This design was run with modified .lib files in place of the original ASAP7 PDK's. Gate delays, capacitances and power were changed (see the excerpt below), so these are not the results of the original ASAP7. The PDK's .lef, .gds and wire RC files are unchanged.

## src/rtl/cf_rand_gen.sv

```systemverilog
// Fresh-mask source for the masked SKINNY S-box CF stage: a seeded 64-bit LFSR
// advanced 22 steps per clock, gated by a seed/warm-up/run controller.
module cf_rand_gen #(
  parameter int          WARMUP_CYC = 128,
  parameter int          CNT_W      = 8,
  parameter logic [63:0] ZERO_SUB   = 64'h1
) (
  input  logic        clk,
  input  logic        rst_n,
  input  logic        seed_vld,
  input  logic [63:0] seed,
  input  logic        en,
  output logic        valid,
  output logic [5:0]  r1,
  output logic [5:0]  r2,
  output logic [1:0]  rc0,
  output logic [1:0]  rc1,
  output logic [1:0]  rc2,
  output logic [1:0]  kl,
  output logic [1:0]  mn
);

  typedef enum logic [1:0] {IDLE, WARM, RUN} state_t;

  localparam logic [CNT_W-1:0] LAST_CNT = CNT_W'(WARMUP_CYC - 1);

  state_t             r_state, w_state_nxt;
  logic [63:0]        r_s, w_s_nxt, w_s_adv;
  logic [CNT_W-1:0]   r_cnt, w_cnt_nxt;
  logic [21:0]        w_mask;

  function automatic logic [63:0] lfsr_adv(input logic [63:0] s_in);
    logic [63:0] s;
    logic        fb;
    s = s_in;
    for (int i = 0; i < 22; i++) begin
      fb = s[63] ^ s[62] ^ s[60] ^ s[59];
      s  = {s[62:0], fb};
    end
    return s;
  endfunction

  assign w_s_adv = lfsr_adv(r_s);

  always_ff @(posedge clk or negedge rst_n) begin
    if (!rst_n) begin
      r_state <= IDLE;
      r_s     <= 64'h0;
      r_cnt   <= '0;
    end else begin
      r_state <= w_state_nxt;
      r_s     <= w_s_nxt;
      r_cnt   <= w_cnt_nxt;
    end
  end

  // A seed load overrides everything, including a concurrent en in RUN.
  always_comb begin
    w_state_nxt = r_state;
    w_s_nxt     = r_s;
    w_cnt_nxt   = r_cnt;
    if (seed_vld) begin
      w_s_nxt     = (seed == 64'h0) ? ZERO_SUB : seed;
      w_cnt_nxt   = '0;
      w_state_nxt = WARM;
    end else begin
      unique case (r_state)
        IDLE: ;
        WARM: begin
          w_s_nxt   = w_s_adv;
          w_cnt_nxt = r_cnt + 1'b1;
          if (r_cnt == LAST_CNT) w_state_nxt = RUN;
        end
        RUN: if (en) w_s_nxt = w_s_adv;
        default: w_state_nxt = IDLE;
      endcase
    end
  end

  assign valid  = (r_state == RUN);
  assign w_mask = r_s[21:0] & {22{valid}};

  assign r1  = w_mask[5:0];
  assign r2  = w_mask[11:6];
  assign rc0 = w_mask[13:12];
  assign rc1 = w_mask[15:14];
  assign rc2 = w_mask[17:16];
  assign kl  = w_mask[19:18];
  assign mn  = w_mask[21:20];

endmodule
```

## config.mk

```make
export PLATFORM = asap7
export DESIGN_NAME = cf_rand_gen
export DESIGN_NICKNAME = d
export VERILOG_FILES = /design/src/rtl/cf_rand_gen.sv
export SDC_FILE = /design/constraint.sdc
export NUM_CORES = 1
export LEC_CHECK = 0
export ABC_CLOCK_PERIOD_IN_PS = 270
export BUFFER_PORTS_ARGS = -buffer_cell BUFx3_ASAP7_75t_R
export CORE_AREA = 1.2 1.2 20.7 13.1
export CORNER = TC
export DETAILED_ROUTE_END_ITERATION = 10
export DIE_AREA = 0 0 21.9 14.3
export PLACE_DENSITY_LB_ADDON = 0.12
export SLEW_MARGIN = 20
export SYNTH_ARGS = -nofsm -noshare
export SYNTH_HDL_FRONTEND = slang
export SYNTH_SLANG_ARGS = --single-unit
export TC_NLDM_LIB_FILES = /design/modified/asap7sc7p5t_AO_RVT_TT_nldm_211120.lib /design/modified/asap7sc7p5t_INVBUF_RVT_TT_nldm_220122.lib /design/modified/asap7sc7p5t_OA_RVT_TT_nldm_211120.lib /design/modified/asap7sc7p5t_SIMPLE_RVT_TT_nldm_211120.lib /design/modified/asap7sc7p5t_SEQ_RVT_TT_nldm_220123.lib
```

## constraint.sdc

```tcl
# times in ps, capacitances in fF
create_clock -name clk -period 270 [get_ports clk]
set_input_delay 0 -clock clk [delete_from_list [all_inputs] [get_ports clk]]
set_output_delay 0 -clock clk [all_outputs]
set_load 2 [all_outputs]
```

## asap7_excerpts/config.mk

```make
# Excerpt of asap7/config.mk
# The design's config.mk overrides what is set with ?=.
export DONT_USE_CELLS          = *x1p*_ASAP7* *xp*_ASAP7*
export DONT_USE_CELLS          += SDF* ICG*
export MIN_ROUTING_LAYER       ?= M2
export MIN_CLK_ROUTING_LAYER   ?= M4
export MAX_ROUTING_LAYER       ?= M7
```

## asap7_excerpts/tech.lef

```lef
# Excerpt of asap7/lef/asap7_tech_1x_201209.lef
LAYER M1
  TYPE ROUTING ;
  DIRECTION VERTICAL ;
  PITCH 0.036 ;
  WIDTH 0.018 ;
END M1
LAYER M2
  TYPE ROUTING ;
  DIRECTION HORIZONTAL ;
  WIDTH 0.018 ;
  PITCH 0.045 0.036 ;
END M2
LAYER M3
  TYPE ROUTING ;
  DIRECTION VERTICAL ;
  PITCH 0.036 ;
  WIDTH 0.018 ;
END M3
LAYER M4
  TYPE ROUTING ;
  DIRECTION HORIZONTAL ;
  PITCH 0.048 ;
  WIDTH 0.024 ;
END M4
LAYER M5
  TYPE ROUTING ;
  DIRECTION VERTICAL ;
  PITCH 0.048 ;
  WIDTH 0.024 ;
END M5
LAYER M6
  TYPE ROUTING ;
  DIRECTION HORIZONTAL ;
  PITCH 0.064 ;
  WIDTH 0.032 ;
END M6
LAYER M7
  TYPE ROUTING ;
  DIRECTION VERTICAL ;
  PITCH 0.064 ;
  WIDTH 0.032 ;
  TYPE ROUTING ;
  DIRECTION VERTICAL ;
END M7
# Excerpt of asap7/lef/asap7sc7p5t_28_R_1x_220121a.lef
SITE asap7sc7p5t
  CLASS CORE ;
  SIZE 0.054 BY 0.270 ;
END asap7sc7p5t
```

## asap7_excerpts/setRC.tcl

```tcl
# Excerpt of asap7/setRC.tcl
# Resistance in kohm and capacitance in fF, per um of wire. Final timing uses extracted values instead.
set_layer_rc -layer M2 -resistance 4.62311E-02 -capacitance 1.84542E-01
set_layer_rc -layer M3 -resistance 3.63251E-02 -capacitance 1.53955E-01
set_layer_rc -layer M4 -resistance 2.03083E-02 -capacitance 1.89434E-01
set_layer_rc -layer M5 -resistance 1.93005E-02 -capacitance 1.71593E-01
set_layer_rc -layer M6 -resistance 1.18619E-02 -capacitance 1.76146E-01
set_layer_rc -layer M7 -resistance 1.25311E-02 -capacitance 1.47030E-01
set_wire_rc -signal -resistance 3.23151E-02 -capacitance 1.73323E-01
set_wire_rc -clock -resistance 5.13971E-02 -capacitance 1.44549E-01
```

## asap7_excerpts/modified/cells.lib

```liberty
/* modified .lib: these are not the original PDK's values */
/* Excerpt of the modified library that the flow read. Cells: for some kinds of gate, the type with
   the most total area after synthesis of run 1. Some cells of the worst setup path after synthesis
   of run 1 are included. Delay tables are given for some arcs of that path, cut to the rows and
   columns near its slews and loads. The other tables are samples, cut to their first index points.
   All files have the units and conditions of the first. Other cells, attributes and tables are
   omitted. */
/* /design/modified/asap7sc7p5t_AO_RVT_TT_nldm_211120.lib (modified) */
library (asap7sc7p5t_AO_RVT_TT_nldm_211120) {
  delay_model : table_lookup;
  capacitive_load_unit (1,ff);
  leakage_power_unit : "1pW";
  time_unit : "1ps";
  voltage_unit : "1V";
  nom_voltage : 0.7;
  lu_table_template (delay_template_7x7_x1) {
    variable_1 : input_net_transition;
    variable_2 : total_output_net_capacitance;
  }
  cell (AOI21x1_ASAP7_75t_R) {
    area : 0.11664;
    leakage_power () {
      value : 154.89;
    }
    pin (Y) {
      direction : output;
      function : "(!A1 * !B) + (!A2 * !B)";
      max_capacitance : 23.04;
      timing () {
        related_pin : "A1";
        timing_sense : negative_unate;
        timing_type : combinational;
        cell_rise (delay_template_7x7_x1) {
          index_1 ("5, 10");
          index_2 ("0.36, 0.72, 1.44");
          values ( \
            "5.18111, 6.15005, 8.01184", \
            "5.97196, 6.9317, 8.80463" \
          );
        }
      }
    }
    pin (A1) {
      direction : input;
      capacitance : 1.04577;
    }
    pin (A2) {
      direction : input;
      capacitance : 0.905492;
    }
    pin (B) {
      direction : input;
      capacitance : 1.06631;
    }
  }
}
/* /design/modified/asap7sc7p5t_INVBUF_RVT_TT_nldm_220122.lib (modified) */
library (asap7sc7p5t_INVBUF_RVT_TT_nldm_211120) {
  lu_table_template (delay_template_7x7_x1) {
    variable_1 : input_net_transition;
    variable_2 : total_output_net_capacitance;
  }
  cell (BUFx2_ASAP7_75t_R) {
    area : 0.0729;
    leakage_power () {
      value : 144.612;
    }
    pin (Y) {
      direction : output;
      function : "A";
      max_capacitance : 92.16;
      timing () {
        related_pin : "A";
        timing_sense : positive_unate;
        timing_type : combinational;
        cell_rise (delay_template_7x7_x1) {
          index_1 ("5, 10");
          index_2 ("1.44, 2.88");
          values ( \
            "14.5682, 17.4205", \
            "16.0975, 18.8898" \
          );
        }
      }
    }
    pin (A) {
      direction : input;
      capacitance : 0.464823;
    }
  }
  cell (INVx1_ASAP7_75t_R) {
    area : 0.04374;
    leakage_power () {
      value : 52.182;
    }
    pin (Y) {
      direction : output;
      function : "!A";
      max_capacitance : 46.08;
      timing () {
        related_pin : "A";
        timing_sense : negative_unate;
        timing_type : combinational;
        cell_rise (delay_template_7x7_x1) {
          index_1 ("5, 10, 20");
          index_2 ("0.72, 1.44");
          values ( \
            "5.66386, 8.06982", \
            "7.13348, 9.52504", \
            "9.50642, 12.5203" \
          );
        }
      }
    }
    pin (A) {
      direction : input;
      capacitance : 0.51454;
    }
  }
}
/* /design/modified/asap7sc7p5t_OA_RVT_TT_nldm_211120.lib (modified) */
library (asap7sc7p5t_OA_RVT_TT_nldm_211120) {
  lu_table_template (delay_template_7x7_x1) {
    variable_1 : input_net_transition;
    variable_2 : total_output_net_capacitance;
  }
  power_lut_template (power_template_7x7_x1) {
    variable_1 : input_transition_time;
    variable_2 : total_output_net_capacitance;
  }
  cell (OA211x2_ASAP7_75t_R) {
    area : 0.11664;
    leakage_power () {
      value : 172.706;
    }
    pin (Y) {
      direction : output;
      function : "(A1 * B * C) + (A2 * B * C)";
      max_capacitance : 92.16;
      timing () {
        related_pin : "A1";
        timing_sense : positive_unate;
        timing_type : combinational;
        cell_rise (delay_template_7x7_x1) {
          index_1 ("5, 10");
          index_2 ("1.44, 2.88, 5.76");
          values ( \
            "16.6715, 19.3247, 23.7544", \
            "17.5644, 20.2209, 24.6454" \
          );
        }
      }
      internal_power () {
        related_pin : "C";
        when : "(!A1 * A2 * B)";
        rise_power (power_template_7x7_x1) {
          index_1 ("5, 10");
          index_2 ("1.44, 2.88");
          values ( \
            "0.226239, 0.233671", \
            "0.22387, 0.231468" \
          );
        }
      }
    }
    pin (A1) {
      direction : input;
      capacitance : 0.390474;
    }
    pin (A2) {
      direction : input;
      capacitance : 0.413526;
    }
    pin (B) {
      direction : input;
      capacitance : 0.31505;
    }
    pin (C) {
      direction : input;
      capacitance : 0.323563;
    }
  }
}
/* /design/modified/asap7sc7p5t_SIMPLE_RVT_TT_nldm_211120.lib (modified) */
library (asap7sc7p5t_SIMPLE_RVT_TT_nldm_211120) {
  lu_table_template (delay_template_7x7_x1) {
    variable_1 : input_net_transition;
    variable_2 : total_output_net_capacitance;
  }
  power_lut_template (power_template_7x7_x1) {
    variable_1 : input_transition_time;
    variable_2 : total_output_net_capacitance;
  }
  cell (AND3x1_ASAP7_75t_R) {
    area : 0.08748;
    leakage_power () {
      value : 110.836;
    }
    pin (Y) {
      direction : output;
      function : "(A * B * C)";
      max_capacitance : 46.08;
    }
    pin (A) {
      direction : input;
      capacitance : 0.572062;
    }
    pin (B) {
      direction : input;
      capacitance : 0.536425;
    }
    pin (C) {
      direction : input;
      capacitance : 0.535721;
    }
  }
  cell (AND3x2_ASAP7_75t_R) {
    area : 0.10206;
    pin (Y) {
      direction : output;
      function : "(A * B * C)";
      max_capacitance : 92.16;
      timing () {
        related_pin : "C";
        timing_sense : positive_unate;
        timing_type : combinational;
        cell_rise (delay_template_7x7_x1) {
          index_1 ("10, 20, 40");
          index_2 ("1.44, 2.88");
          values ( \
            "29.4697, 33.7003", \
            "31.2282, 35.4503", \
            "34.4081, 38.6783" \
          );
        }
      }
    }
    pin (A) {
      direction : input;
      capacitance : 0.572744;
    }
    pin (B) {
      direction : input;
      capacitance : 0.534281;
    }
    pin (C) {
      direction : input;
      capacitance : 0.566591;
    }
  }
  cell (NAND2x1_ASAP7_75t_R) {
    area : 0.08748;
    leakage_power () {
      value : 71.1637;
    }
    pin (Y) {
      direction : output;
      function : "(!A) + (!B)";
      max_capacitance : 46.08;
      timing () {
        related_pin : "B";
        timing_sense : negative_unate;
        timing_type : combinational;
        cell_rise (delay_template_7x7_x1) {
          index_1 ("5, 10");
          index_2 ("0.72, 1.44, 2.88");
          values ( \
            "6.31425, 8.61195, 13.0081", \
            "7.6215, 9.87645, 14.2817" \
          );
        }
      }
    }
    pin (A) {
      direction : input;
      capacitance : 0.802048;
    }
    pin (B) {
      direction : input;
      capacitance : 0.802168;
    }
  }
  cell (NOR2x1_ASAP7_75t_R) {
    area : 0.08748;
    leakage_power () {
      value : 63.1884;
    }
    pin (Y) {
      direction : output;
      function : "(!A * !B)";
      max_capacitance : 46.08;
      timing () {
        related_pin : "A";
        timing_sense : negative_unate;
        timing_type : combinational;
        cell_rise (delay_template_7x7_x1) {
          index_1 ("5, 10, 20");
          index_2 ("0.72, 1.44, 2.88");
          values ( \
            "5.03291, 6.55435, 9.55161", \
            "5.84828, 7.38173, 10.3946", \
            "7.14286, 8.8492, 11.8782" \
          );
        }
      }
    }
    pin (A) {
      direction : input;
      capacitance : 1.1816;
    }
    pin (B) {
      direction : input;
      capacitance : 1.20027;
    }
  }
  cell (OR2x2_ASAP7_75t_R) {
    area : 0.08748;
    pin (Y) {
      direction : output;
      function : "(A) + (B)";
      max_capacitance : 92.16;
      timing () {
        related_pin : "B";
        timing_sense : positive_unate;
        timing_type : combinational;
        cell_fall (delay_template_7x7_x1) {
          index_1 ("10, 20, 40");
          index_2 ("1.44, 2.88");
          values ( \
            "19.038, 21.7428", \
            "21.5841, 24.2894", \
            "26.2802, 29.0261" \
          );
        }
      }
    }
    pin (A) {
      direction : input;
      capacitance : 0.430709;
    }
    pin (B) {
      direction : input;
      capacitance : 0.442649;
    }
  }
  cell (OR3x1_ASAP7_75t_R) {
    area : 0.08748;
    pin (Y) {
      direction : output;
      function : "(A) + (B) + (C)";
      max_capacitance : 46.08;
      timing () {
        related_pin : "C";
        timing_sense : positive_unate;
        timing_type : combinational;
        cell_fall (delay_template_7x7_x1) {
          index_1 ("10, 20, 40");
          index_2 ("1.44, 2.88");
          values ( \
            "25.8099, 30.5106", \
            "27.4559, 32.1371", \
            "30.3973, 35.1109" \
          );
        }
      }
    }
    pin (A) {
      direction : input;
      capacitance : 0.502783;
    }
    pin (B) {
      direction : input;
      capacitance : 0.470103;
    }
    pin (C) {
      direction : input;
      capacitance : 0.470346;
    }
  }
  cell (OR4x1_ASAP7_75t_R) {
    area : 0.10206;
    leakage_power () {
      value : 108.369;
    }
    pin (Y) {
      direction : output;
      function : "(A) + (B) + (C) + (D)";
      max_capacitance : 46.08;
    }
    pin (A) {
      direction : input;
      capacitance : 0.506749;
    }
    pin (B) {
      direction : input;
      capacitance : 0.469077;
    }
    pin (C) {
      direction : input;
      capacitance : 0.46561;
    }
    pin (D) {
      direction : input;
      capacitance : 0.482147;
    }
  }
  cell (TIEHIx1_ASAP7_75t_R) {
    area : 0.04374;
    leakage_power () {
      value : 0.534868;
    }
    pin (H) {
      direction : output;
      function : "1";
    }
  }
  cell (XNOR2x2_ASAP7_75t_R) {
    area : 0.16038;
    leakage_power () {
      value : 203.422;
    }
    pin (Y) {
      direction : output;
      function : "(A * B) + (!A * !B)";
      max_capacitance : 92.16;
      timing () {
        related_pin : "A";
        timing_sense : positive_unate;
        timing_type : combinational;
        when : "B";
        cell_rise (delay_template_7x7_x1) {
          index_1 ("5, 10");
          index_2 ("1.44, 2.88, 5.76");
          values ( \
            "14.3002, 16.7136, 20.8581", \
            "15.0542, 17.4673, 21.6126" \
          );
        }
      }
      internal_power () {
        related_pin : "B";
        when : "!A";
        rise_power (power_template_7x7_x1) {
          index_1 ("5, 10, 20");
          index_2 ("1.44, 2.88, 5.76");
          values ( \
            "0.499485, 0.50748, 0.515336", \
            "0.495447, 0.50311, 0.510678", \
            "0.4895, 0.497163, 0.505162" \
          );
        }
      }
    }
    pin (A) {
      direction : input;
      capacitance : 0.914296;
    }
    pin (B) {
      direction : input;
      capacitance : 0.883927;
    }
  }
}
/* /design/modified/asap7sc7p5t_SEQ_RVT_TT_nldm_220123.lib (modified) */
library (asap7sc7p5t_SEQ_RVT_TT_nldm_220123) {
  lu_table_template (delay_template_7x7) {
    variable_1 : input_net_transition;
    variable_2 : total_output_net_capacitance;
  }
  power_lut_template (passive_power_template_7x1) {
    variable_1 : input_transition_time;
  }
  cell (DFFASRHQNx1_ASAP7_75t_R) {
    area : 0.37908;
    leakage_power () {
      value : 173.133;
    }
    pin (QN) {
      direction : output;
      function : "IQN";
      max_capacitance : 46.08;
      timing () {
        related_pin : "CLK";
        timing_sense : non_unate;
        timing_type : rising_edge;
        cell_fall (delay_template_7x7) {
          index_1 ("5, 10");
          index_2 ("0.72, 1.44, 2.88");
          values ( \
            "40.2836, 44.7624, 51.7564", \
            "41.6014, 46.0906, 53.088" \
          );
        }
      }
    }
    pin (CLK) {
      direction : input;
      capacitance : 0.546221;
      internal_power () {
        when : "(!D * !RESETN * !SETN * !QN)";
        rise_power (passive_power_template_7x1) {
          index_1 ("5, 10, 20");
          values ( \
            "0.283035, 0.279954, 0.274782" \
          );
        }
      }
    }
    pin (D) {
      direction : input;
      capacitance : 0.662781;
    }
    pin (RESETN) {
      direction : input;
      capacitance : 0.872952;
    }
    pin (SETN) {
      direction : input;
      capacitance : 1.27375;
    }
    ff (IQN,IQNN) {
      clear : "!SETN";
      clocked_on : "CLK";
      next_state : "!D";
      preset : "!RESETN";
    }
  }
}
```

Results with the modified .lib:
; Word-level counts from Yosys, hierarchy flattened
; Cells that the tools add are included.
; Widths: inputs -> output; s select.
[word_totals]
regBits = 74
elab_cells = 93
inputBits = 68
[classes]
eq_ne = 6
muxes = 9
bitwise = 67
n_reduce_logical = 7
addsub = 1
[ops]
columns = cell, n
row1 = $mux 64, 3
row2 = $pmux 64 s2, 1
row3 = $xor 1x1->1, 66
row4 = $logic_not 64->1, 1
row5 = $and 22x22->22, 1
row6 = $mux 8, 2
row7 = $add 8x1->8 const B, 1
row8 = $eq 8x7->1 const B, 1
row9 = $ne 3x3->1 const B, 2
row10 = $mux 2, 2
row11 = $pmux 2 s2, 1
row12 = $reduce_and 2->1, 2
row13 = $reduce_bool 3->1, 1
row14 = $eq 2x1->1 const B, 1
row15 = $eq 2x2->1 const B, 1
row16 = $logic_not 2->1, 1
row17 = $ne 2x1->1 const B, 1
row18 = $reduce_bool 2->1, 1
row19 = $reduce_or 2->1, 1

; Depth between registers and ports, before layout
; Gate-level depths: netlist of run 1.
[depth]
depth_word = 6
ltp_mapped = 8
depth_no_buf = 6

; Least setup slack after synthesis of run 1
; Ideal clock, no wire load.
[synth_timing]
path_type = flip-flop to flip-flop
from = register r_cnt[3]
to = register r_cnt[6]
path_slack_ps = 83.8
t_arrival_ps = 170.6
stages_incl_launch_ff = 6
required_time_ps = 254.4
cell_sequence = DFFASRHQNx1 > OR5x1 > OR3x1 > OR2x2 > NAND2x1 > AND3x2
[synth_between]
elab_chain_cells = 3
[synth_rtl]
columns = element, line_no
row1 = from (decl), 29  ; logic [CNT_W-1:0] r_cnt, w_cnt_nxt;
row2 = from (signal assigned), 53  ; r_cnt <= w_cnt_nxt;
row3 = $add 8x1->8, 71  ; w_cnt_nxt = r_cnt + 1'b1;
row4 = $mux 8, 67  ; unique case (r_state)
row5 = $mux 8, 62  ; if (seed_vld) begin
; No other way between the ends. The select of a mux whose other input is x is not followed.
; A chain may end at the register's enable or synchronous reset.

; Worst setup path after layout of run 1
[layout_timing]
from = register r_state[0]
to = register r_s[38]
[layout_between]
elab_chain_cells = 3
elab_cells_between_ends = 7
cone_classes = eq/ne (3) / mux (2) / reduce/logical (2)
[layout_rtl]
columns = element, line_no
row1 = from (decl), 27  ; state_t r_state, w_state_nxt;
row2 = from (signal assigned), 51  ; r_state <= w_state_nxt;
row3 = $eq 2x2->1 / $eq 2x1->1 (equally long branches), 67
row4 = $pmux 64 s2 (tied with other cells), 67
row5 = $mux 64 / $reduce_and 2->1 (equally long branches), n/a
row6 = to (signal assigned), 52  ; r_s <= w_s_nxt;
row7 = to (decl), 28  ; logic [63:0] r_s, w_s_nxt, w_s_adv;
; Parallel ways exist; a longest one is shown, timed or not.

; Cells and area after synthesis of run 1, for the excerpt's cell types
[synth_cell_usage]
columns = cell, n, total_area_um2
row1 = DFFASRHQNx1, 74, 28.052
row2 = OA211x2, 62, 7.232
row3 = XNOR2x2, 39, 6.255
row4 = NAND2x1, 61, 5.336
row5 = AOI21x1, 43, 5.016
row6 = AND3x1, 25, 2.187
row7 = BUFx2, 30, 2.187
row8 = OR4x1, 11, 1.123
row9 = INVx1, 24, 1.050
row10 = NOR2x1, 8, 0.700
row11 = OR2x2, 8, 0.700
row12 = OR3x1, 4, 0.350
row13 = AND3x2, 1, 0.102
row14 = TIEHIx1, 1, 0.044
row15 = other types (14), 59, 6.721
row16 = all cells, 450, 67.053

; Worst setup path after synthesis of run 1, arc by arc
; Ideal clock, no wire load.
[synth_launch]
path_type = flip-flop to flip-flop
launch_clk_at_ps = 0.0
[synth_arcs]
columns = cell, pins, edge_in_out, input_transition_ps, fanout, output_load_fF, arc_delay_ps
row1 = DFFASRHQNx1, CLK -> QN, rise -> fall, 0.0, 3, 2.14, 46.8
row2 = OR5x1, D -> Y, fall -> fall, 25.3, 2, 0.95, 39.7
row3 = OR3x1, C -> Y, fall -> fall, 14.2, 4, 2.24, 29.1
row4 = OR2x2, B -> Y, fall -> fall, 17.6, 2, 1.33, 20.8
row5 = NAND2x1, B -> Y, fall -> rise, 8.7, 1, 0.57, 6.8
row6 = AND3x2, C -> Y, rise -> rise, 11.5, 1, 0.66, 27.4
[synth_path_end]
t_arrival_ps = 170.6
required_time_ps = 254.4
path_slack_ps = 83.8

Results with the modified .lib:
==> results.md, run 1 <==
- Slew Viols, Final: 0
- First-pass DRT Iterations: 4
- Seq/Total Area, Yosys: between 40% and 50%
- H-Tree Depth: 3
- TritonCTS clock tree: done
- Maximum fanout along the worst path: 66
- Fin cells: 889
- Cell total after placement: around 680
- PwrDens: roughly 12,000 nW/µm²
- Setup_tns: 0 ps
- RSZ-0062 raised after global routing: no
- Vias in the first global route: approximately 5,300
- Max-cap violations: 0
- Least-Margin Pin Slew: ~150 ps
- Wire per inst: around 2.3 µm
- Clock Latency Late Sink: around 55 ps
- Crit Path Category: flip-flop to flip-flop
- Buffer levels on the longest clock path: 2
- Hold crit path type: input pin to flip-flop
- CP max-delay cell: DFFASRHQNx1
- Wire length on M2: around 950 µm
- Startpoint Class: flip-flop
- Die W: around 22 µm
- Crit path required time: around 310 ps
- CP Data Arrival Time: between 200 and 300 ps
- Synth-to-layout area growth: 43.7%
- Pwr Total: ~0.0011 W
- Yosys Warn Count: 1
- Port Buffers: 90
- CTS sink count: 74
- Inserted Clock Buffers: 9
- Minimum clock period: 244 ps
- Vias per cell: ~6.8
- Setup-failing EPs final: 0
- Gr usage total: under 10%
- Reg clk slew, reported paths: 23 ps
- Fin crit share: 90.4%
- Final HPWL DP: 1.42 mm
- Post-DRT Antenna Nets: 0
- Post-synth cell types: 28
- GR Overflow Total: 0
- M3 routed WL: just over 800 µm
- Total routed wirelength: 2.03 mm
- Vias: around 6,000
- Pleak: about 69 nW
- Clock skew: 4.39 ps
- Die H: around 14 µm
- Crit-path cells: INVx1 > AO21x1 > AO21x1 > BUFx6f > OA211x2 > AOI21x1 > BUFx2
- Synthesized area: 67.1 µm²
- CP endpoint kind: flip-flop
- Most common cell on crit path: AO21x1
- Synth Register Bits: 74
- I/O pins: 91
- GPL Wtd Cong: about 0.55
- Core Footprint: about 230 µm²
- Post-Route Utilization: between 40% and 50%
- Fin nets: roughly 870
- Slowest stage delay, CP: between 80 and 90 ps
- Initial core utilization: just under 30%
- Final hold viol count: 0
- Status: complete, no violations
- VDD IR-drop max: 5480 µV
- FP Rows: 43
- Post-CTS setup buffer count: 0
- Root Buffer Master: BUFx4
- Slew margin rel.: around 52%
- Syn Inst Count: between 400 and 500
- M4 wire length: roughly 210 µm
- Number of diodes: 0
- Share of cells above drive strength 1: 54.9%
- DIE AREA: around 310 µm²
- Number of DRC markers in iteration 0: between 150 and 200
- DRC: 0
- Max Clk Rate: around 4000 MHz
- First-pass GRT wire length: roughly 3.0 mm
- Synthesized area per cell: approximately 0.15 µm²
- Largest net degree at the start of global routing: 67
area by class of cell:
class,count,area [µm²]
tap,86,2.51
clock inverter,2,0.146
clock buffer,14,2.64
sequential,74,28.1
timing repair buffer,296,23.3
tie,74,3.24
multi-input combinational,317,35.4
fill,1227,129
inverter,26,1.18
power by group:
part	leakage (nW)	switching, W	internal, W
logic	56.6	0.000146	0.000255
clock network	4.22	0.000133	0.000191
registers	7.78	0.0000457	0.000348
total	68.6	0.000325	0.000793
final timing paths:
path	startpoint	end	slack, ps	cells past startpoint
max in group asynchronous	rst_n	r_s[32]$_DFFE_PN0P_	206	5
max	r_state[0]$_DFFE_PN0P_	r_s[38]$_DFFE_PN0P_	26	7
max reg2reg	r_state[0]$_DFFE_PN0P_	r_s[38]$_DFFE_PN0P_	26	7
min	seed[2]	r_s[2]$_DFFE_PN0P_	3	5
min reg2reg	r_s[22]$_DFFE_PN0P_	r_s[22]$_DFFE_PN0P_	40	1
min in group asynchronous	rst_n	r_s[41]$_DFFE_PN0P_	3	5
through the flow:
| step | instance area (µm²) | hold WS (ps) | setup WS [ps] |
|---|---|---|---|
| 6_report | 96.4 | 3.10 | 26.0 |
| 5_1_grt | 96.4 | 0.619 | 17.8 |
| 3_3_place_gp | 79.3 | 23.5 | 47.2 |
| 2_1_floorplan | 70.2 | -16.3 | 83.8 |
| 4_1_cts | 92.3 | -29.5 | 34.8 |
| 3_5_place_dp | 79.3 | 22.9 | 43.4 |
synthesized netlist by cell type:
master / number / area (µm²)
DFFASRHQNx1: 74 / 28.1
NAND2x2: 1 / 0.146
XNOR2x1: 1 / 0.175
BUFx3: 1 / 0.0875
AOI21x1: 43 / 5.02
AND3x2: 1 / 0.102
INVx1: 24 / 1.05
OR2x2: 8 / 0.700
BUFx6f: 1 / 0.146
OA21x2: 1 / 0.102
OA211x2: 62 / 7.23
XNOR2x2: 39 / 6.25
AOI211x1: 1 / 0.175
INVx3: 1 / 0.0729
AND2x2: 1 / 0.0875
NAND2x1: 61 / 5.34
BUFx2: 30 / 2.19
AO21x1: 26 / 2.27
NOR2x1: 8 / 0.700
AND2x4: 1 / 0.146
INVx2: 1 / 0.0583
OR4x1: 11 / 1.12
OR3x1: 4 / 0.350
XOR2x2: 13 / 2.08
TIEHIx1: 1 / 0.0437
OAI21x1: 1 / 0.117
AND3x1: 25 / 2.19
OR5x1: 9 / 1.05
layer usage:
| layer | share of wire [%] | track usage [%] | vias up |
|---|---|---|---|
| M1 | - | - | 2191 |
| M2 | 47 | 21.4 | 3380 |
| M3 | 41 | 12.5 | 391 |
| M4 | 10 | 2.63 | 53 |
| M5 | 2.7 | 1.64 | 0 |
| M6 | 0 | 0 | 0 |
| M7 | 0 | 0 | - |
cell usage in the layout, fill, tap and decap left out, types with 3 or more instances in the layout:
master | synthesis | layout
TIEHIx1 | 1 | 74
BUFx6f | 1 | 4
BUFx2 | 30 | 196
INVx1 | 24 | 24
AOI21x1 | 43 | 43
OR4x1 | 11 | 11
OR5x1 | 9 | 9
NOR2x1 | 8 | 8
AND3x1 | 25 | 25
XNOR2x2 | 39 | 39
NAND2x1 | 61 | 61
XOR2x2 | 13 | 13
AO21x1 | 26 | 26
OA211x2 | 62 | 62
BUFx3 | 1 | 96
DFFASRHQNx1 | 74 | 74
OR2x2 | 8 | 8
BUFx24 | 0 | 3
INVx3 | 1 | 3
OR3x1 | 4 | 4
BUFx4 | 0 | 9
cell families (layout without fill, tap and decap cells):
group,count (synthesis),in the layout,share of synthesized area (%)
XOR/XNOR,53,53,12.7
AO/OA/AOI/OAI,134,134,22.2
AND/OR/NAND/NOR,130,130,17.8
other,1,74,0.0652
flip-flops,74,74,41.8
buffers and inverters,58,338,5.37
state kept, by name, summed over array words and instances (netlist names):
register / flops
r_s: 64
r_cnt: 8
r_state: 2
timing repair:
action,CTS,global route
hold endpoints to repair,96,31
resized for setup,0,0
hold buffers,140,56
critical path, delay by kind of cell (launching register included):
kind	cells	cell delay (ps)
flops	1	84
compound gates	4	76
buf+inv	3	58
Note: power is estimated with default switching activity, not from simulation.
==> run 2: changes to the inputs <==
Settings changed: SETUP_SLACK_MARGIN set to 40.0.
Results with the modified .lib:
==> results.md, run 2 (same netlist as run 1, synthesis figures left out) <==
- Status: complete, no violations
- Fin crit share: between 80 and 90%
- Largest register FFs: 64
- FP Rows: 43
- Cell total after placement: a little under 700
- Slowest stage delay, CP: 52 ps
- Root Buffer Master: BUFx4
- Minimum clock period: around 220 ps
- Most common cell on crit path: INVx3
- Worst path top cell family by delay: compound AO/OA/AOI/OAI gates
- I/O pins: between 90 and 100
- Number of diodes: 0
- First-pass GRT wire length: about 3 mm
- Fin nets: approximately 860
- CP Data Arrival Time: approximately 260 ps
- Pleak: 69.0 nW
- Hold crit path type: input pin to asynchronous set/reset pin
- CP endpoint kind: flip-flop
- Clock Latency Late Sink: approximately 55 ps
- Commonest cells after routing, fill and taps aside: BUFx2, BUFx3, DFFASRHQNx1, TIEHIx1, OA211x2
- Vias in the first global route: 5,254
- CTS sink count: 74
- WHS: ~2.3 ps
- Max-cap violations: 0
- Maximum fanout along the worst path: 66
- Slew Viols, Final: 0
- PwrDens: about 12,000 nW/µm²
- Commonest non-fill, non-tap cell in the layout: BUFx2
- Crit path required time: around 310 ps
- Top flop regs: r_s: 64 flops, r_cnt: 8 flops, r_state: 2 flops
- M4 wire length: 205 µm
- Clock skew: 4.17 ps
- Setup-failing EPs final: 0
- Vias: a little under 6,000
- M3 routed WL: approximately 820 µm
- WP buf/inv: 3
- DIE AREA: about 310 µm²
- Initial core utilization: about 30%
- Wire length on M2: around 950 µm
- TritonCTS clock tree: done
- Die H: ~14 µm
- DRC: 0
- Buffer levels on the longest clock path: 2
- Core Footprint: between 200 and 250 µm²
- Crit-path cells: INVx3 > NAND2x2 > INVx3 > AO21x1 > BUFx6f > OA211x2 > AOI21x1
- Vias per cell: ~6.7
- Wire per inst: approximately 2.3 µm
- H-Tree Depth: 3
- RSZ-0062 raised after global routing: no
- Share of cells above drive strength 1: between 50% and 60%
- Port Buffers: 90
- Startpoint Class: flip-flop
- VDD IR-drop max: 5490 µV
- Final HPWL DP: approximately 1.4 mm
- Fin cells: 886
- CP max-delay cell: DFFASRHQNx1
- Top reg by flops: r_s
- Largest net degree at the start of global routing: 67
- Synth-to-layout area growth: 43.5%
- GPL Wtd Cong: 0.553
- Slew margin rel.: 52.5%
- Least-Margin Pin Slew: between 150 and 200 ps
- Highest routed layer: M5
- Post-DRT Antenna Nets: 0
- Total routed wirelength: 2.03 mm
- Number of DRC markers in iteration 0: 196
- Final hold viol count: 0
- Die W: around 22 µm
- Setup_tns: 0 ps
- Inserted Clock Buffers: 9
- Crit Path Category: flip-flop to flip-flop
- Max Clk Rate: around 4600 MHz
- Reg clk slew, reported paths: 24 ps
- Filler Cells Inserted: approximately 1,200
- Gr usage total: 7.73%
- First-pass DRT Iterations: 4
- GR Overflow Total: 0
==> run 2: cell types whose count changed in the layout (fill, tap and decap cells not counted) <==
cell	delta
BUFx2	-6
BUFx3	+3
INVx2	-1
INVx3	+1
==> run 2: layout make-up <==
cell class	instances	area (µm²)	area share, %
Sequential cell	74	28.1	29.2
Tap cell	86	2.51	2.61
Tie cell	74	3.24	3.36
Clock inverter	2	0.146	0.152
Clock buffer	14	2.64	2.74
Multi-Input combinational cell	317	35.4	36.7
Timing Repair Buffer	293	23.1	24.0
Inverter	26	1.20	1.24
==> run 2: metal layers <==
layer | GRT usage (%) | up-vias
M6 | 0 | 0
M2 | 21.4 | 3344
M5 | 1.64 | 0
M1 | - | 2185
M7 | 0 | -
M4 | 2.55 | 53
M3 | 12.5 | 369
==> run 2: worst register-to-register path, stage delays in order, from the launching register on <==
cell and delay (ps):
DFFASRHQNx1 52, INVx3 19, NAND2x2 22, INVx3 9
AO21x1 14, BUFx6f 21, OA211x2 60, AOI21x1 8
==> run 2: through the flow <==
stage / setup WS (ps) / cell area (µm²) / power (W) / util, %
floorplan: 83.8 / 70.2 / 0.000676 / -
global placement: 47.2 / 79.3 / 0.000743 / 35.1
detailed placement: 43.4 / 79.3 / 0.000743 / 35.1
CTS: 41.3 / 92.3 / 0.00110 / 40.9
global route: 45.3 / 96.2 / 0.00115 / 42.6
finish: 51.4 / 96.2 / 0.00111 / 42.6
==> run 2: worst paths after layout <==
path	start	to	slack, ps	depth (start not counted)
min in group clk	seed[62]	r_s[62]$_DFFE_PN0P_	3	6
max	r_state[1]$_DFFE_PN0P_	r_s[52]$_DFFE_PN0P_	51	7
max reg2reg	r_state[1]$_DFFE_PN0P_	r_s[52]$_DFFE_PN0P_	51	7
min reg2reg	r_s[22]$_DFFE_PN0P_	r_s[22]$_DFFE_PN0P_	40	1
max in group asynchronous	rst_n	r_s[32]$_DFFE_PN0P_	208	5
min	rst_n	r_s[22]$_DFFE_PN0P_	2	5
==> run 2: power by group <==
part           switching, W  internal, W  total, W
registers         0.0000458     0.000348  0.000393
logic              0.000145     0.000250  0.000396
clock network      0.000134     0.000191  0.000325
total              0.000325     0.000789   0.00111
==> run 2: what timing repair did <==
action | 4_1_cts | 5_1_grt
endpoints found under the hold margin | 96 | 31
resized for setup | 0 | 1
setup buffers | 0 | 3
endpoints found under the setup margin | 0 | 62
hold buffers | 140 | 50
==> run 3: changes to the inputs <==
Settings changed: ABC_AREA set to 1, ABC_CLOCK_PERIOD_IN_PS 270 to 180, CORE_AREA 1.2 1.2 20.7 13.1 to 1.2 1.2 21.3 13.5, DIE_AREA 0 0 21.9 14.3 to 0 0 22.5 14.7.
Clock period 270 ps to 180 ps, I/O delays scaled along.
Results with the modified .lib:
==> results.md, run 3 <==
- Crit-path cells: BUFx3 > AO21x1 > AO21x2 > BUFx6f > OA211x2 > AOI21x1
- Post-synth cell types: 21
- Crit path required time: approximately 220 ps
- Top_reg_cell synth: DFFASRHQNx1
- Crit path from: r_state[1]$_DFFE_PN0P_
- Wire length on M2: ~900 µm
- First-pass DRT Iterations: 4
- Maximum fanout along the worst path: 27
- Commonest non-fill, non-tap cell in the layout: BUFx2
- I/O pins: 91
- Top reg by flops: r_s
- Syn Inst Count: 522
- First-pass GRT wire length: slightly above 3 mm
- Seq/Total Area, Yosys: 39.1%
- Cell with the most instances after synthesis: NOR2x1
- Top cell type's share of synthesized area: 39.1%
- Fin nets: 980
- Minimum clock period: approximately 190 ps
- CP endpoint kind: flip-flop
- CTS sink count: between 70 and 80
- Pleak: between 80 and 90 nW
- Port Buffers: 90
- RSZ-0062 raised after global routing: yes
- Filler Cells Inserted: 1,251
- Synthesized area: 71.8 µm²
- Final hold viol count: 0
- Max Clk Rate: roughly 5300 MHz
- Vias per cell: approximately 6.3
- Setup-failing EPs final: 43
- Initial core utilization: 29.5%
- Status: finished with violations
- Buffer levels on the longest clock path: 2
- Synth Register Bits: 74
- Max-cap violations: 0
- Area contributors post-synth: DFFASRHQNx1, NOR2x1, AOI21x1
- M4 wire length: between 150 and 200 µm
- Vias: around 6,300
- Crit Path Category: flip-flop to flip-flop
- Cell total after placement: 758
- Final HPWL DP: ~1.3 mm
- Wire per inst: approximately 2 µm
- Die W: roughly 23 µm
- Slowest stage delay, CP: 51 ps
- M3 routed WL: around 920 µm
- Reg2reg setup slack: -7 ps
- DRC: 0
- Synth cell count leaders: NOR2x1, DFFASRHQNx1, NAND2x1
- Pwr Total: 0.00154 W
- PwrDens: around 14,000 nW/µm²
- Least-Margin Pin Slew: 122 ps
- DIE AREA: roughly 330 µm²
- Sequential cell area: between 20 and 30 µm²
- CP Data Arrival Time: approximately 230 ps
- Setup WS post-layout: -7.00 ps
- H-Tree Depth: 3
- Fin cells: 1,007
- Largest net degree at the start of global routing: between 60 and 70
- Number of DRC markers in iteration 0: approximately 100
- VDD IR-drop max: 4830 µV
- Clock skew: roughly 4.2 ps
- Clock Latency Late Sink: approximately 56 ps
- Largest register FFs: 64
- Number of diodes: 0
- Area occupied by multi-input gates: 39.8 µm²
- GR Overflow Total: 0
- Worst r2r src: r_state[1]$_DFFE_PN0P_
- R2R depth: 6
- Fin crit share: 104%
- Inserted Clock Buffers: 9
- Synthesized area per cell: around 0.14 µm²
- Failing checks: setup timing
- Commonest cells after routing, fill and taps aside: BUFx2, BUFx3, NOR2x1
- Gr usage total: 7.48%
- CP max-delay cell: DFFASRHQNx1
- Slew margin rel.: roughly three fifths
- WHS: 2.99 ps
- FP Rows: between 40 and 50
- Startpoint Class: flip-flop
- Top flop regs: r_s: 64 flops, r_cnt: 8 flops, r_state: 2 flops
- Synth-to-layout area growth: 51.1%
- Share of cells above drive strength 1: between 50% and 60%
- Core Footprint: 243 µm²
- Vias in the first global route: 5,789
- Slew Viols, Final: 0
- Reg clk slew, reported paths: 23 ps
- Root Buffer Master: BUFx4
- Die H: ~15 µm
- Total routed wirelength: 2.04 mm
- Setup_tns: -156 ps
- GPL Wtd Cong: between 0.5 and 0.6
- Hold crit path type: input pin to asynchronous set/reset pin
- Yosys Warn Count: 1
- TritonCTS clock tree: done
- Post-synth top area cell: DFFASRHQNx1
- Post-DRT Antenna Nets: 0
- RR Endpoint: r_s[28]$_DFFE_PN0P_
- Async SR Flop Fraction: 100%
[run 3: cell types whose count changed in the layout (fill, tap and decap cells not counted), sizes merged, moves of 18 or more]
cell / change
AOI21: +20
AND3: -25
OA211: -18
XNOR2: -36
BUF: +43
OA21: +31
NOR2: +80
[run 3: report_power, final]
group / internal, W / leakage, nW / total (W) / switching (W)
clock network: 0.000254 / 3.86 / 0.000464 / 0.000210
registers: 0.000498 / 7.69 / 0.000580 / 0.0000816
logic: 0.000292 / 78.2 / 0.000492 / 0.000200
[run 3: through the flow]
stage,instance area (µm²),util [%],setup WS (ps)
2_1_floorplan,75.2,-,17.9
3_3_place_gp,84.7,34.8,6.33
3_5_place_dp,84.7,34.8,2.89
4_1_cts,104,42.6,-2.59
5_1_grt,108,44.6,-10.0
6_report,108,44.6,-7.00
[run 3: critical path, delay by kind of cell (launching register included)]
family          cells  cell delay, ps
compound gates      4              74
flops               1              51
buf+inv             2              46
[run 3: repair_timing]
item	4_1_cts	5_1_grt
setup buffers	9	4
setup endpoints to repair	94	96
gates cloned	9	2
gates resized for setup	55	19
pin swaps	9	11
hold buffers	160	49
hold endpoints to repair	146	30
[run 3: logic make-up after synthesis]
group | Yosys count | share of synthesized area, %
and+or+nand+nor | 163 | 19.9
other | 1 | 0.0610
DFF | 74 | 39.1
AOI/OAI and AO/OA | 178 | 27.7
buffers and inverters | 74 | 6.12
xor gates and xnor gates | 32 | 7.15
[run 3: final cells by class]
cell class / count / area share, %
repair buffers: 338 / 27.4
tie cells: 74 / 2.98
well taps: 90 / 2.42
clock inverters: 4 / 0.726
flip-flops and latches: 74 / 25.9
multi-input cells: 373 / 36.7
inverters: 42 / 1.87
clock buffers: 12 / 2.06
[run 3: worst max path at each step]
stage	end	slack [ps]	depth (start not counted)
after global placement	r_s[37]$_DFFE_PN0P_	6	5
after CTS	r2[2]	-3	6
after detailed placement	r_s[62]$_DFFE_PN0P_	3	5
final	r_s[28]$_DFFE_PN0P_	-7	6
after global routing	r_s[45]$_DFFE_PN0P_	-10	6
after floorplan	r_s[32]$_DFFE_PN0P_	18	6
[run 3: layer usage]
metal	track usage (%)	vias to the layer above	part of all wire, %
M1	-	2431	-
M2	19.1	3529	45
M3	13.5	324	45
M4	2.44	65	7.4
M5	1.52	0	2.5
M6	0	0	0
M7	0	-	0
